**src/rtl/mips_cpu_muldiv_pkg.sv**
```systemverilog
// rtl/mips_cpu_muldiv_pkg.sv - shared types and widths for the multiply/divide units
//
// Purpose: common FSM state type and datapath width shared by the HI/LO
// multiplier and divider, so both units present the same start/done
// behaviour to the CPU stall logic.
// Contents:
//   mult_state_t  IDLE / RUN / DONE
//   MULDIV_WIDTH  default operand width (32)

package mips_cpu_muldiv_pkg;

  localparam int MULDIV_WIDTH = 32;

  typedef enum logic [1:0] {
    IDLE = 2'd0,
    RUN  = 2'd1,
    DONE = 2'd2
  } mult_state_t;

endpackage

```
**src/rtl/mips_cpu_abs_neg.sv**
```systemverilog
// rtl/mips_cpu_abs_neg.sv - operand magnitude and double-width conditional negate
//
// Purpose: purely combinational sign handling for the signed multiply and
// divide paths. Converts two WIDTH-bit operands to unsigned magnitudes when
// is_signed is set, and conditionally two's-complement negates a 2*WIDTH-bit
// value for the final sign fix-up.
// Ports:
//   is_signed  in   1        treat a/b as two's complement
//   a, b       in   WIDTH    raw operands
//   a_mag      out  WIDTH    |a| (or a when unsigned)
//   b_mag      out  WIDTH    |b| (or b when unsigned)
//   negate     in   1        negate value
//   value      in   2*WIDTH  unsigned magnitude result
//   result     out  2*WIDTH  value or -value

module mips_cpu_abs_neg
  import mips_cpu_muldiv_pkg::*;
#(
  parameter int WIDTH = MULDIV_WIDTH
) (
  input  logic                 is_signed,
  input  logic [WIDTH-1:0]     a,
  input  logic [WIDTH-1:0]     b,
  output logic [WIDTH-1:0]     a_mag,
  output logic [WIDTH-1:0]     b_mag,
  input  logic                 negate,
  input  logic [2*WIDTH-1:0]   value,
  output logic [2*WIDTH-1:0]   result
);

  // The most negative value negates to itself, which read as unsigned is
  // exactly 2^(WIDTH-1): the correct magnitude, so no extra bit is needed.
  assign a_mag  = (is_signed && a[WIDTH-1]) ? -a : a;
  assign b_mag  = (is_signed && b[WIDTH-1]) ? -b : b;
  assign result = negate ? -value : value;

endmodule

```
**src/rtl/mips_cpu_multiplier.sv**
```systemverilog
// rtl/mips_cpu_multiplier.sv - multi-cycle shift-add multiplier for MULT/MULTU
//
// Purpose: computes the 2*WIDTH-bit product of two WIDTH-bit operands for the
// HI/LO path, one shift-add step per cycle, WIDTH steps per operation. Signed
// operands are multiplied as magnitudes and the product is negated at the end.
// Ports:
//   clk           in   1      clock
//   reset         in   1      synchronous, active-high
//   start         in   1      request, honoured only in IDLE or DONE
//   is_signed     in   1      1 = MULT, 0 = MULTU (sampled with start)
//   Multiplicand  in   WIDTH  operand A (sampled with start)
//   Multiplier    in   WIDTH  operand B (sampled with start)
//   ProductHi     out  WIDTH  product upper half
//   ProductLo     out  WIDTH  product lower half
//   busy          out  1      high while iterating
//   done          out  1      result valid, held until next accepted start

module mips_cpu_multiplier
  import mips_cpu_muldiv_pkg::*;
#(
  parameter int WIDTH = MULDIV_WIDTH
) (
  input  logic             clk,
  input  logic             reset,
  input  logic             start,
  input  logic             is_signed,
  input  logic [WIDTH-1:0] Multiplicand,
  input  logic [WIDTH-1:0] Multiplier,
  output logic [WIDTH-1:0] ProductHi,
  output logic [WIDTH-1:0] ProductLo,
  output logic             busy,
  output logic             done
);

  localparam int CW = $clog2(WIDTH) + 1;
  localparam logic [CW-1:0] LAST = CW'(WIDTH - 1);

  mult_state_t        state;
  mult_state_t        state_next;
  logic [2*WIDTH-1:0] acc;        // {hi, lo}; multiplier bits drain out of lo
  logic [WIDTH-1:0]   mcand;      // multiplicand magnitude
  logic               neg;        // product must be negated at the end
  logic [CW-1:0]      count;

  logic [WIDTH-1:0]   a_mag;
  logic [WIDTH-1:0]   b_mag;
  logic [WIDTH:0]     sum;        // {carry, hi}
  logic [2*WIDTH-1:0] acc_next;
  logic [2*WIDTH-1:0] prod_fixed;
  logic               accept;
  logic               op_zero;

  mips_cpu_abs_neg #(.WIDTH(WIDTH)) u_abs_neg (
    .is_signed (is_signed),
    .a         (Multiplicand),
    .b         (Multiplier),
    .a_mag     (a_mag),
    .b_mag     (b_mag),
    .negate    (neg),
    .value     (acc_next),
    .result    (prod_fixed)
  );

  assign accept  = start && (state == IDLE || state == DONE);
  assign op_zero = (Multiplicand == '0) || (Multiplier == '0);

  always_comb begin
    // The carry out of the add is consumed by the same cycle's right shift,
    // so it never needs to be held in a register between iterations.
    sum      = {1'b0, acc[2*WIDTH-1:WIDTH]} + (acc[0] ? {1'b0, mcand} : '0);
    acc_next = {sum, acc[WIDTH-1:1]};

    state_next = state;
    case (state)
      IDLE, DONE: if (start) state_next = op_zero ? DONE : RUN;
      RUN:        if (count == LAST) state_next = DONE;
      default:    state_next = IDLE;
    endcase
  end

  always_ff @(posedge clk) begin
    if (reset) begin
      state     <= IDLE;
      acc       <= '0;
      mcand     <= '0;
      neg       <= 1'b0;
      count     <= '0;
      ProductHi <= '0;
      ProductLo <= '0;
      busy      <= 1'b0;
      done      <= 1'b0;
    end else begin
      state <= state_next;
      if (accept) begin
        mcand     <= a_mag;
        acc       <= {{WIDTH{1'b0}}, b_mag};
        neg       <= is_signed & (Multiplicand[WIDTH-1] ^ Multiplier[WIDTH-1]);
        count     <= '0;
        ProductHi <= '0;
        ProductLo <= '0;
        // A zero operand skips the iterations; the cleared product is final.
        done      <= op_zero;
        busy      <= ~op_zero;
      end else if (state == RUN) begin
        acc   <= acc_next;
        count <= count + CW'(1);
        if (count == LAST) begin
          {ProductHi, ProductLo} <= prod_fixed;
          done <= 1'b1;
          busy <= 1'b0;
        end
      end
    end
  end

endmodule

```
**config.mk**
```make
export PLATFORM = ihp-sg13g2
export DESIGN_NAME = mips_cpu_multiplier
export DESIGN_NICKNAME = d
export VERILOG_FILES = /design/src/rtl/mips_cpu_muldiv_pkg.sv /design/src/rtl/mips_cpu_abs_neg.sv /design/src/rtl/mips_cpu_multiplier.sv
export SDC_FILE = /design/constraint.sdc
export NUM_CORES = 1
export LEC_CHECK = 0
export BUFFER_PORTS_ARGS = -buffer_cell sg13g2_buf_2
export CAP_MARGIN = 10
export CORE_UTILIZATION = 40
export DETAILED_ROUTE_END_ITERATION = 6
export PLACE_DENSITY = 0.64
export SYNTH_ARGS = -nofsm -noshare
export SYNTH_HDL_FRONTEND = slang
export SYNTH_SLANG_ARGS = --single-unit
```
**constraint.sdc**
```tcl
create_clock -name clk -period 6.9 [get_ports clk]
set_clock_uncertainty 0.15 [all_clocks]
set_input_delay 0.69 -clock clk [delete_from_list [all_inputs] [get_ports clk]]
set_output_delay 0.69 -clock clk [all_outputs]
set_load 0.01 [all_outputs]
```
Yosys cells after proc, flatten, opt, wreduce, memory -nomap -nowiden
Cells that the tools add are included.
{"block": "totals", "reg_bits": 171, "wordCells": 54}
{"block": "classes", "addsub": 5, "n_eq_ne": 5, "n_mux": 16, "n_bitwise": 3, "n_reduce_logical": 15}
{"cell": "$mux W32", "count": 5}
{"cell": "$logic_not A32 Y1", "count": 2}
{"cell": "$mux W64", "count": 1}
{"cell": "$neg A32 Y32", "count": 2}
{"cell": "$neg A64 Y64", "count": 1}
{"cell": "$add A32 B32 Y33", "count": 1}
{"cell": "$add A6 B1 Y6 const B", "count": 1}
{"cell": "$eq A6 B5 Y1 const B", "count": 1}
{"cell": "$mux W1", "count": 6}
{"cell": "$mux W2", "count": 3}
{"cell": "$reduce_and A2 Y1", "count": 3}
{"cell": "$ne A2 B2 Y1 const B", "count": 2}
{"cell": "$pmux W2 S2", "count": 1}
{"cell": "$reduce_bool A2 Y1", "count": 2}
{"cell": "$reduce_or A2 Y1", "count": 2}
{"cell": "$logic_and A1 B1 Y1", "count": 3}
{"cell": "$eq A2 B1 Y1 const B", "count": 1}
{"cell": "$eq A2 B2 Y1 const B", "count": 1}
{"cell": "$logic_not A2 Y1", "count": 1}
{"cell": "$logic_or A1 B1 Y1", "count": 2}
{"cell": "$and A1 B1 Y1", "count": 1}
{"cell": "$not A1 Y1", "count": 1}
{"cell": "$xor A1 B1 Y1", "count": 1}

Longest topological paths before layout
Gate-level depths: netlist of the first run.
{"block": "logic_depth", "word_depth": 5, "ltp_mapped": 21, "ltp_nobuf": 14}

Hierarchy
From an unflattened synthesis of the first run, not the netlist that was laid out.
{"block": "unflattened", "cells_unflattened": 1847, "area_unflattened_um2": 23835.0}
{"mod": "mips_cpu_multiplier", "n_inst": 1, "cells_each": 1328, "area_per_inst_um2": 18506.1}
{"mod": "mips_cpu_abs_neg", "n_inst": 1, "cells_each": 519, "area_per_inst_um2": 5328.9}

Worst setup path before layout of the first run
No wires, ideal clock.
{"block": "synth_path", "path_type": "input-to-reg", "startpoint": "input Multiplier[1]", "endpoint": "register done", "arrival_time_ns": 2.848, "required_time_ns": 6.631, "path_slack_ns": 3.783, "cell_stages": 19, "path_buffers": 5, "path_cell_list": "or4_1 buf_1 nor4_1 nand3b_1 buf_1 nor4_2 nand4_1 buf_1 or4_1 or2_1 buf_1 nor3_2 nand2_1 or2_1 nor2_1 nand2b_1 o21ai_1 buf_1 and3_1"}
{"block": "synth_via", "elab_chain_cells": 3}
{"item": "start, declared", "line": "mips_cpu_multiplier.sv:28", "text": "input logic [WIDTH-1:0] Multiplier,"}
{"item": "$logic_not A32 Y1", "line": "mips_cpu_multiplier.sv:65", "text": "assign op_zero = (Multiplicand == '0) || (Multiplier == '0);"}
{"item": "$logic_or A1 B1 Y1", "line": "mips_cpu_multiplier.sv:65"}
{"item": "$mux W1", "line": "mips_cpu_multiplier.sv:94", "text": "if (accept) begin"}
{"item": "end signal, assigned", "line": "mips_cpu_multiplier.sv:102", "text": "done <= op_zero;"}
{"item": "end, declared", "line": "mips_cpu_multiplier.sv:32", "text": "output logic done"}
No other way between the ends.
A chain may end at the register's enable or synchronous reset.

Final worst setup path of the first run
{"block": "layout_path", "startpoint": "register acc[33]", "endpoint": "register ProductHi[30]"}
{"block": "layout_via", "elab_chain_cells": 3}
{"item": "start, declared", "line": "mips_cpu_multiplier.sv:40", "text": "logic [2*WIDTH-1:0] acc;"}
{"item": "start signal, assigned", "line": "mips_cpu_multiplier.sv:96", "text": "acc <= {{WIDTH{1'b0}}, b_mag};"}
{"item": "start signal, assigned", "line": "mips_cpu_multiplier.sv:105", "text": "acc <= acc_next;"}
{"item": "$add A32 B32 Y33 *", "line": "mips_cpu_multiplier.sv:70", "text": "sum = {1'b0, acc[2*WIDTH-1:WIDTH]} + (acc[0] ? {1'b0, mcand} : '0);"}
{"item": "$neg A64 Y64", "line": "mips_cpu_abs_neg.sv:35", "text": "assign result = negate ? -value : value;"}
{"item": "$mux W64 *", "line": "mips_cpu_abs_neg.sv:35"}
{"item": "end signal, assigned", "line": "mips_cpu_multiplier.sv:108", "text": "{ProductHi, ProductLo} <= prod_fixed;"}
{"item": "end, declared", "line": "mips_cpu_multiplier.sv:29", "text": "output logic [WIDTH-1:0] ProductHi,"}
Every way passes the cells marked *; elsewhere a longest branch is shown, timed or not.

==> results of run 1 <==
[state kept, by name, indices dropped and copies added, names as in the netlist]
name and flops:
state 2, neg 1, busy 1, done 1
mcand 32, count 6, acc 64, ProductHi 32
ProductLo 32
[critical path: stages, from the launching register on]
cell      delay, ns
dfrbpq_1       0.23
a22oi_1        0.18
or4_1          0.28
a22oi_1        0.24
o21ai_1        0.32
o21ai_1        0.35
nand2_1        0.25
mux2_1         0.18
a221oi_1       0.17
nor4_2         0.29
nand4_1        0.34
or4_1          0.28
o21ai_1        0.11
xor2_1         0.13
o21ai_1        0.06
[report_power, final]
group          switching [mW]  total [mW]  internal (mW)
registers              0.0372        1.43           1.39
clock network           0.355        1.05          0.693
logic                   0.204       0.325          0.121
[logic make-up after synthesis]
group / Yosys count / share of synthesized area
simple gates: 913 / 0.312
compound gates: 375 / 0.146
buf+inv: 299 / 0.0878
xor+xnor: 186 / 0.108
flops: 171 / 0.336
mux: 14 / 0.0102
other cells: 1 / 0.000291
[cell type report]
type | count | area [um^2] | area share
Clock buffer | 49 | 1500 | 0.0534
Timing Repair Buffer | 286 | 2320 | 0.0823
Multi-Input combinational cell | 1488 | 14400 | 0.510
Clock inverter | 11 | 59.9 | 0.00213
Tie cell | 171 | 1240 | 0.0441
Sequential cell | 171 | 8380 | 0.298
Inverter | 53 | 288 | 0.0102
[cells in the final DEF (no fill, tap or decap), types with 22 or more instances in the layout]
master      n
nor2_1    307
nand2_1   227
dfrbpq_1  171
tiehi     171
a21oi_1   159
buf_1     153
o21ai_1   150
buf_2     133
xnor2_1   124
nor3_1    104
inv_1      64
xor2_1     62
nand3_1    47
and2_1     34
buf_8      33
nor4_1     28
nor2b_1    27
a22oi_1    26
nand2b_1   25
a221oi_1   22
nand4_1    22
[stage by stage]
stage               cell area, um^2   util  hold slack [ns]
global route                  28100  0.460            0.144
detailed placement            26600  0.434            0.126
floorplan                     26200      -            0.138
global placement              26600  0.434            0.128
CTS                           28100  0.460            0.135
finish                        28100  0.460            0.130
[per-layer routing]
layer | global-route usage | share of wire | vias to the layer above
Metal1 | - | - | 6959
Metal2 | 0.210 | 0.48 | 6094
Metal3 | 0.163 | 0.49 | 327
Metal4 | 0.00127 | 0.032 | 2
Metal5 | 0 | 0.00025 | -
[worst min path at each step]
stage / from / endpoint / depth (start not counted)
6_report: ProductHi[28]$_SDFFE_PP0P_ / ProductHi[28]$_SDFFE_PP0P_ / 2
5_1_grt: ProductHi[30]$_SDFFE_PP0P_ / ProductHi[30]$_SDFFE_PP0P_ / 2
4_1_cts: ProductHi[28]$_SDFFE_PP0P_ / ProductHi[28]$_SDFFE_PP0P_ / 2
3_5_place_dp: ProductHi[28]$_SDFFE_PP0P_ / ProductHi[28]$_SDFFE_PP0P_ / 2
3_3_place_gp: ProductHi[30]$_SDFFE_PP0P_ / ProductHi[30]$_SDFFE_PP0P_ / 2
2_1_floorplan: ProductHi[20]$_SDFFE_PP0P_ / ProductHi[20]$_SDFFE_PP0P_ / 2
==> results list, run 1 <==
- Run status: finished, violations left
* Violations in the final reports: fanout limit
- Wire segments on Metal3 add up to 28,000 um in the final route.
- Number of optimization iterations in the first detailed-route pass: 4
- RSZ-0062 raised after global routing: no
- Summed over all layers, the routed wires come to 57,100 um.
- The worst hold path belongs to the class flip-flop to flip-flop.
* Pin count of the biggest net entering global routing: 17
- Of the available clock period, the critical path in the final layout requires 0.536.
- Number of placed instances with taps included: 2,169
* DIE AREA: 81,000 um^2
- The number of different library cells used by synthesis comes to 34.
- Die width: 285 um
- In the final routing, the length of wire on Metal2 measures 27,200 um.
- For the worst setup path, the data required time is 7.00 ns.
- Global-route wire length before repair: 88,600 um
* Slew Limit Fails: 0
- Of the synthesized area, sequential elements account for 0.336.
- Fraction of layout cells with a size suffix above 1: 0.0866
- The count of nets left with antenna violations once routing finished came out at 0.
- Routed vias: 13,382
* Rows: 65
- The worst-case IR drop observed on VDD is 3020 uV.
- PortBufs: 133
* Top-count cell post-synth: nor2_1
* Starting utilization of the core area: 0.407
* Clock-pin transition on the worst setup and hold timing paths: 0.03 ns
* Final hold violations: 0
- The worst register-to-register path ends at ProductHi[30]$_SDFFE_PP0P_.
* Leakage component of the power: 2170 nW
* Average size of a mapped cell: 12.7 um^2
- TritonCTS buffer count: 49
* Clock H-tree levels: 5
- Measured in cells, the most critical reg-to-reg path has a length of 14.
- For this run, the number of Yosys warnings is 1.
- Buffers from clock root to sink, at most: 3
* Most used DFF post-synth: dfrbpq_1
- The worst path needs 3.70 ns of the cycle, external delays included.
* Post-layout power: 2.80 mW
* Via count of the first global-routing pass: 13,426
- The die is 285 um tall.
- Across the run, the number of max-cap violations was 0.
* Cts-stage hold buffer count: 0
- Using the TritonRoute via totals, the vias-per-cell ratio works out to 6.00.
- Fill count: 3,818
- Post-place setup slack: 3.27 ns
* Setup ws final: 3.20 ns
- Top fanout value on the critical path: 6
- Global routing finished with a remaining overflow of 0.
- Power density over the cells: 99.6 nW/um^2
- The critical path is of the flip-flop to flip-flop type.
- The number of antenna diodes in the final layout is 0.
* CP Capture Point: ProductHi[30]$_SDFFE_PP0P_
* Number of nets at the end of the flow: 2,288
- For this floorplan the total number of well-tap instances is 0.
- Library cell with the largest summed area after synthesis: dfrbpq_1
- STA classifies the critical path startpoint as a flip-flop.
- Detailed routing placed a total of 1850 um of wire on Metal4.
- The worst register-to-register path begins at acc[33]$_SDFFE_PP0P_.
- Data arrives at the worst endpoint at 3.80 ns.
* Top cells by instance count after synthesis: 307 x nor2_1, 227 x nand2_1, 216 x buf_1, 171 x dfrbpq_1, 159 x a21oi_1
- After clock tree synthesis, the setup repair step added 0 buffers.
- After synthesis, the cell types taking the most area are dfrbpq_1 34%, nor2_1 8.9%, xnor2_1 7.2%, nand2_1 6.6%, buf_1 6.3%.
* Setup TNS after final layout: 0 ns
- The worst register-to-register path has a setup slack of 3.20 ns.
- Routability-driven placement finished with a final weighted congestion of 0.532.
* Number of antenna violations at the first check in global routing: 0
* P&R area growth vs syn: 12.9%
* Wire length per cell: 25.6 um
- Synth Instances: 1,959
- # IOs: 134
- Clock sink total: 171
- Post-CTS repair changed the size of 0 cells.
- In this run the worst setup path begins at acc[33]$_SDFFE_PP0P_.
* Max Freq: 271 MHz
* Relative max-transition margin: 0.811
- After detailed routing, the number of remaining DRC violations is 0.
* Pins over their fanout limit: 1
- # setup viols final: 0
- For the pin with the worst max-slew slack, the measured transition is 0.473 ns.
- The core region is 61,200 um^2.
- The worst setup path is captured at a flip-flop.
* Post-synthesis instance area: 24,900 um^2
- Synth top area share: 0.336
- Across every metal layer, demand over resource in global routing totals 0.0925.
- Post-route insts no fill: 2,229
- Clock latency at the later pin of the worst-skew pair: 0.38 ns
- Number of design-rule violations left by the first detailed-router iteration: 734
* Post-detail-place hpwl: 46,500 um
- TritonCTS built the clock tree.
- Number of synthesized register bits: 171
- Cell chosen for the clock root: buf_8
Note: power is estimated with default switching activity, not from simulation.
==> run 2, diff against run 1 <==
Clock period 6.9 ns to 3.41 ns, I/O delays scaled along.
==> run 2 against run 1 <==
Net effect:
- the run still ends with fanout limit unresolved
- sequential power up 100%
- flip-flop and latch count unchanged
- combinational power is 110% higher
- worst hold slack worse by 0.095 ns
- critical endpoint is now ProductHi[31]$_SDFFE_PP0P_
- highest routed layer unchanged
==> results list, run 2 (synthesis results as in run 1) <==
* Run status: finished, violations left
- Number of nets at the end of the flow: 2,339 (+2.2%)
* Data required time of the worst path: 3.50 ns (-3.50 ns)
* Share of the cycle needed by the critical path after routing: 0.942 (+0.406)
* Cell chosen for the clock root: buf_8
* Cells on worst reg2reg path: 16 (+2)
- Die width: 285 um (unchanged)
- Worst hold margin: 0.0349 ns (-0.0948 ns)
- The worst setup margin is 0.198 ns (-3.01 ns).
- Leakage component of the power: 2150 nW (-0.97%)
* Core box area: 61,200 um^2 (unchanged)
- Final hold violations: 0 (unchanged)
* Power density over the cells: 198 nW/um^2 (+99%)
- TritonCTS buffer count: 49 (unchanged)
- The endpoint identified for the worst register-to-register timing path is ProductHi[31]$_SDFFE_PP0P_.
* Clock H-tree levels: 5 (unchanged)
- PortBufs: 133 (unchanged)
- The largest fanout of any net on the critical path was 6 (unchanged).
* Number of antenna violations at the first check in global routing: 0 (unchanged)
- Height of the chip: 285 um (unchanged)
- Setup TNS after final layout: 0 ns (unchanged)
- Max Freq: 311 MHz (+15%)
- Drt total wl: 57,900 um (+1.4%)
- The number of diodes is 0 (unchanged).
* RSZ-0062 raised after global routing: no
- Wire length per cell: 25.4 um (-0.89%)
- Global Route Usage Sum: 0.0934 (+0.000964)
- CP Capture Point: ProductHi[31]$_SDFFE_PP0P_
* P&R area growth vs syn: 14.6%
- The count of boundary I/O pins was 134 (unchanged).
- The total congestion overflow is 0 (unchanged).
- The number of DRC violations after detailed routing was 0 (unchanged).
* Slew Limit Fails: 0 (unchanged)
- Routed vias: 13,623 (+1.8%)
- The time the final worst path needs with I/O delays and setup is 3.21 ns (-0.483 ns).
- The layout cell share with drive strength beyond 1 is 0.0882 (+0.00157).
- The maximum count of clock buffers along a single path came to 3 (unchanged).
- The number of flip-flops under the largest register name came to 64 (unchanged).
- The final RePlAce weighted congestion was 0.536 (+0.70%).
* Maximum ir drop on the vdd rail: 6740 uV (+120%)
- Walking the worst path, the cells encountered are a22oi_1 -> or4_1 -> a22oi_1 -> buf_1 -> xnor2_1 -> a21oi_1 -> nor4_2 -> nand3_1 -> nand2b_2 -> nor4_2 -> nand4_1 -> buf_1 -> or3_1 -> nor2_1 -> a221oi_1 -> a221oi_1.
- The wire length of the first global-routing pass was 89,600 um (+1.2%).
- The critical path starts at mcand[0]$_SDFFE_PP0P_.
- Leaving out fill and tap cells, the most frequent cells in the layout are 307 x nor2_1, 227 x nand2_1, 198 x buf_1, 171 x dfrbpq_1, 171 x tiehi.
- Worst Setup Start Kind: flip-flop
- The number of routed nets with antenna violations is 0 (unchanged).
- The worst hold path belongs to the class input pin to flip-flop.
* Longest individual stage delay on the worst path: 0.27 ns (-0.08 ns)
- The detailed-route vias per instance came to 5.98 (-0.48%).
- Via count of the first global-routing pass: 13,664 (+1.8%)
- Number of design-rule violations left by the first detailed-router iteration: 805 (+9.7%)
* Clock latency at the later pin of the worst-skew pair: 0.39 ns (about the same)
- Number of optimization iterations in the first detailed-route pass: 5 (+1)
- CTS tree: built
- Post-layout power: 5.66 mW (+100%)
- Data arrival time of the critical path: 3.31 ns (-0.49 ns)
- The setup violation total in the final timing report was 0 (unchanged).
- Util after Layout: 0.467 (+0.00697)
- Reg-to-reg setup timing slack: 0.20 ns (-3.01 ns)
* Clock-pin transition on the worst setup and hold timing paths: 0.03 ns (about the same)
- The number of sinks on the clock net was 171 (unchanged).
- Pin count of the biggest net entering global routing: 17 (unchanged)
- The checks that failed: fanout limit.
* Top register by number of flip-flops: acc
* Post-route insts no fill: 2,280 (+2.3%)
- Worst Tran Pin Value: 0.546 ns (+0.0724 ns)
* CP endpoint kind: flip-flop
- Tap Count: 0 (unchanged)
- DIE AREA: 81,000 um^2 (unchanged)
- Post-detail-place hpwl: 47,500 um (+2.1%)
* Starting utilization of the core area: 0.407 (unchanged)
- The post-route standard cell area excluding fillers was 28,600 um^2 (+1.5%).
- The max-fanout violation count is 1 (unchanged).
* Post-place setup slack: 0.0820 ns (-3.19 ns)
* Critical-path top delay cell: or4_1
- Leaving out fill and tap cells, the most frequent cell in the layout is nor2_1.
- The cell area after placement was 26,900 um^2 (+1.3%).
- The number of max-cap violations is 0 (unchanged).
- The startpoint identified for the worst register-to-register timing path is mcand[0]$_SDFFE_PP0P_.
- Critical Setup Path Class: flip-flop to flip-flop
* Relative max-transition margin: 0.782 (-0.0289)
- The post-placement cell count came to 2,215 (+2.1%).
- The row count is 65 (unchanged).
-- run 2: layout make-up --
class / count / area [um^2]
Inverter: 53 / 288
Fill cell: 3795 / 32600
Clock buffer: 49 / 1500
Timing Repair Buffer: 337 / 2710
Tie cell: 171 / 1240
Clock inverter: 11 / 59.9
Sequential cell: 171 / 8380
Multi-Input combinational cell: 1488 / 14400
-- run 2: worst max-delay path, delay by kind of cell, from the launching register on --
kind	cells	cell delay, ns
DFF	1	0.22
AOI/OAI and AO/OA	5	0.63
xor gates and xnor gates	1	0.13
buffers and inverters	2	0.29
and+or+nand+nor	8	1.64
-- run 2: report_power, final --
group	internal (mW)	total, mW	switching (mW)
clock	1.40	2.10	0.692
combinational	0.258	0.671	0.413
sequential	2.81	2.89	0.0812
-- run 2: how the worst min path moves through the flow --
stage,startpoint,end,slack [ns],depth (start not counted)
after floorplan,ProductHi[20]$_SDFFE_PP0P_,ProductHi[20]$_SDFFE_PP0P_,0.14,2
after global placement,ProductHi[28]$_SDFFE_PP0P_,ProductHi[28]$_SDFFE_PP0P_,0.13,2
after detailed placement,ProductHi[29]$_SDFFE_PP0P_,ProductHi[29]$_SDFFE_PP0P_,0.12,2
after CTS,reset,mcand[12]$_SDFFE_PP0P_,0.01,2
after global routing,reset,mcand[12]$_SDFFE_PP0P_,0.01,2
final,reset,mcand[8]$_SDFFE_PP0P_,0.03,2
-- run 2: what timing repair did --
action,in CTS,in global routing
resized for setup,0,3
setup buffers,0,4
endpoints found under the hold margin,1,0
hold buffers,1,0
endpoints found under the setup margin,0,9
-- run 2: layer usage --
metal	global-route usage	wire [um]	up-vias
Metal5	0	66	-
Metal2	0.214	27800	6130
Metal3	0.162	27900	400
Metal4	0.00196	2110	5
Metal1	-	-	7088
==> run 3, diff against run 2 <==
Settings changed: BUFFER_PORTS_ARGS -buffer_cell sg13g2_buf_2 to -buffer_cell sg13g2_buf_4.
Clock period 3.41 ns to 4.1 ns, I/O delays scaled along.
==> run 3 against run 2 <==
Net effect:
- the flow still finishes with violations (fanout limit)
- cell area up 1.1%
- setup slack better by 0.31 ns
- sequential power down 17%
- register-to-register slack better by 0.31 ns
- final cell count down 2.2%
- count of clock-buffer cells in the layout unchanged
- first-iteration DRC count down 1.1%
- non-clock buffer count down 50
- flip-flop and latch count unchanged
- clock power down 17%
- largest cell class unchanged
==> results list, run 3 (synthesis results as in run 1) <==
- Run status: finished, violations left
- The final reports fail on fanout limit.
* Commonest cells after routing, fill and taps aside: 307 x nor2_1, 227 x nand2_1, 171 x dfrbpq_1, 171 x tiehi, 159 x a21oi_1
- Share of the cycle needed by the critical path after routing: 0.875 (-0.0670)
* TritonCTS buffer count: 49 (unchanged)
* P&R area growth vs syn: 15.8%
- The worst endpoint required time is 4.20 ns (+0.70 ns).
- The count of final max-slew check failures came to 0 (unchanged).
* Fill count: 3,786 (-0.24%)
* # IOs: 134 (unchanged)
- Worst min path class: input pin to flip-flop
* RSZ-0062 raised after global routing: no
* Height of the chip: 285 um (unchanged)
* Rows: 65 (unchanged)
- Top register by number of flip-flops: acc
- Worst Setup Start Kind: flip-flop
- Leakage component of the power: 2140 nW (-0.31%)
- Sequential cell area in the final layout: 8380 um^2 (unchanged)
- The number of global-route vias before repair was 13,308 (-2.6%).
* Global-route wire length before repair: 88,600 um (-1.1%)
* Critical-path top delay cell: nor4_1
- The number of sinks on the clock net was 171 (unchanged).
- The highest attainable clock frequency came to 279 MHz (-10%).
- The library cell used most frequently in the layout, excluding fill and tap cells, is nor2_1.
- Cell family contributing the most delay on the critical path: simple AND/OR/NAND/NOR gates
* Buffers from clock root to sink, at most: 3 (unchanged)
- The setup TNS came to 0 ns (unchanged).
* Post-detail-place hpwl: 46,500 um (-2.0%)
- Drt total wl: 56,800 um (-1.8%)
- TritonCTS built the clock tree.
- The effective utilization at floorplan is 0.407 (unchanged).
- Relative max-transition margin: 0.783 (about the same)
* Power density over the cells: 163 nW/um^2 (-18%)
- Number of optimization iterations in the first detailed-route pass: 5 (unchanged)
- Clock H-tree levels: 5 (unchanged)
- The worst vdd rail ir drop came to 2480 uV (-63%).
- The instance count along the most critical hold path was 3 (+1).
- The setup path with the least slack is of type flip-flop to flip-flop.
* Fraction of layout cells with a size suffix above 1: 0.0874 (-0.000714)
- The final layout net count came to 2,289 (-2.1%).
* Cells on worst reg2reg path: 17 (+1)
- Pin count of the biggest net entering global routing: 17 (unchanged)
- The largest stage delay on the critical path came to 0.36 ns (+0.09 ns).
* Final min period: 3.59 ns (+0.375 ns)
- Worst hold margin: 0.109 ns (+0.0746 ns)
- CTS placed an instance of buf_8 at the clock tree root.
* Vias per std cell: 5.96 (-0.22%)
* Tap Count: 0 (unchanged)
- Number of antenna violations at the first check in global routing: 0 (unchanged)
* Die width: 285 um (unchanged)
- The number of flip-flops under the largest register name is 64 (unchanged).
* DIE AREA: 81,000 um^2 (unchanged)
- Top fanout value on the critical path: 8 (+2)
* Final Instance Area: 28,900 um^2 (+1.1%)
* Combined buffer and inverter count along the critical path: 3 (+1)
* Worst Tran Pin Value: 0.545 ns (-0.000614 ns)
- Cell chain of the critical path: buf_1 -> buf_1 -> buf_1 -> nand2_1 -> xor2_1 -> nor2_1 -> nand4_1 -> nor4_1 -> or4_1 -> a22oi_1 -> xnor2_1 -> nor2_1 -> nand4_1 -> or4_1 -> o21ai_1 -> xor2_1 -> o21ai_1
- Routed vias: 13,295 (-2.4%)
- The setup violation total in the final timing report came to 0 (unchanged).
- Final global-route overflow total: 0 (unchanged)
- The number of routed nets with antenna violations came to 0 (unchanged).
- The final RePlAce weighted congestion came to 0.543 (+1.3%).
* Data arrival time of the critical path: 3.68 ns (+0.37 ns)
- The number of resized instances in the post-cts repair step was 0 (unchanged).
- Pins over their fanout limit: 1 (unchanged)
* Final hold violations: 0 (unchanged)
* Post-layout power: 4.70 mW (-17%)
* Number of design-rule violations left by the first detailed-router iteration: 796 (-1.1%)
- Dpl cell area: 27,300 um^2 (+1.5%)
- Post-CTS setup-driven buffer insertion count: 0 (unchanged)
- Clock-pin transition on the worst setup and hold timing paths: 0.03 ns (about the same)
* Number of diodes: 0 (unchanged)
- The worst setup path is captured at a flip-flop.
- Global Route Usage Sum: 0.0920 (-0.00141)
- By instance count, the cell type seen most on the critical path is buf_1.
- Clock latency at the later pin of the worst-skew pair: 0.38 ns (about the same)
- PortBufs: 133 (unchanged)
- Cts-stage hold buffer count: 0 (-1)
* Multi-input gate area: 14,400 um^2 (-0.23%)
- Total number of cells along the worst setup path: 17 (+1)
* Core box area: 61,200 um^2 (unchanged)
- The utilization after layout is 0.472 (+0.00504).
- DRC violations left: 0 (unchanged)
- Reported max-cap violation count: 0 (unchanged)
- Wire length per cell: 25.5 um (+0.44%)
[run 3: worst min-delay path: cells and delay by family]
kind	cells	cell delay (ns)
buffers and inverters	1	0.07
AO/OA/AOI/OAI	1	0.06
AND/OR/NAND/NOR	1	0.04
[run 3: worst paths after layout]
kind / start / endpoint / slack (ns)
hold reg to reg: ProductHi[29]$_SDFFE_PP0P_ / ProductHi[29]$_SDFFE_PP0P_ / 0.13
hold / removal: Multiplicand[0] / mcand[0]$_SDFFE_PP0P_ / 0.11
setup reg to reg: acc[0]$_SDFFE_PP0P_ / ProductHi[30]$_SDFFE_PP0P_ / 0.51
setup / recovery: acc[0]$_SDFFE_PP0P_ / ProductHi[30]$_SDFFE_PP0P_ / 0.51
[run 3: through the flow]
stage          setup slack (ns)  std cells
3_5_place_dp              0.578       2170
4_1_cts                   0.563       2230
2_1_floorplan              1.26       2129
3_3_place_gp              0.574       2170
5_1_grt                   0.238       2230
6_report                  0.513       2230
[run 3: final cells by class]
| cell class | count | area share |
|---|---|---|
| multi-input cells | 1488 | 0.497 |
| flip-flops and latches | 171 | 0.290 |
| repair buffers | 287 | 0.106 |
| clock buffers | 49 | 0.0521 |
| tie cells | 171 | 0.0430 |
| inverters | 53 | 0.00999 |
| clock inverters | 11 | 0.00207 |
[run 3: report_power, final]
| part | internal (mW) | switching (mW) |
|---|---|---|
| registers | 2.34 | 0.0614 |
| logic | 0.218 | 0.339 |
| clock network | 1.17 | 0.569 |
| total | 3.72 | 0.970 |
[run 3: layer usage]
| metal | GRT usage | routed length (um) | part of all wire |
|---|---|---|---|
| Metal4 | 0.000742 | 1720 | 0.030 |
| Metal2 | 0.214 | 27800 | 0.49 |
| Metal5 | 0 | 46 | 0.00081 |
| Metal3 | 0.158 | 27200 | 0.48 |
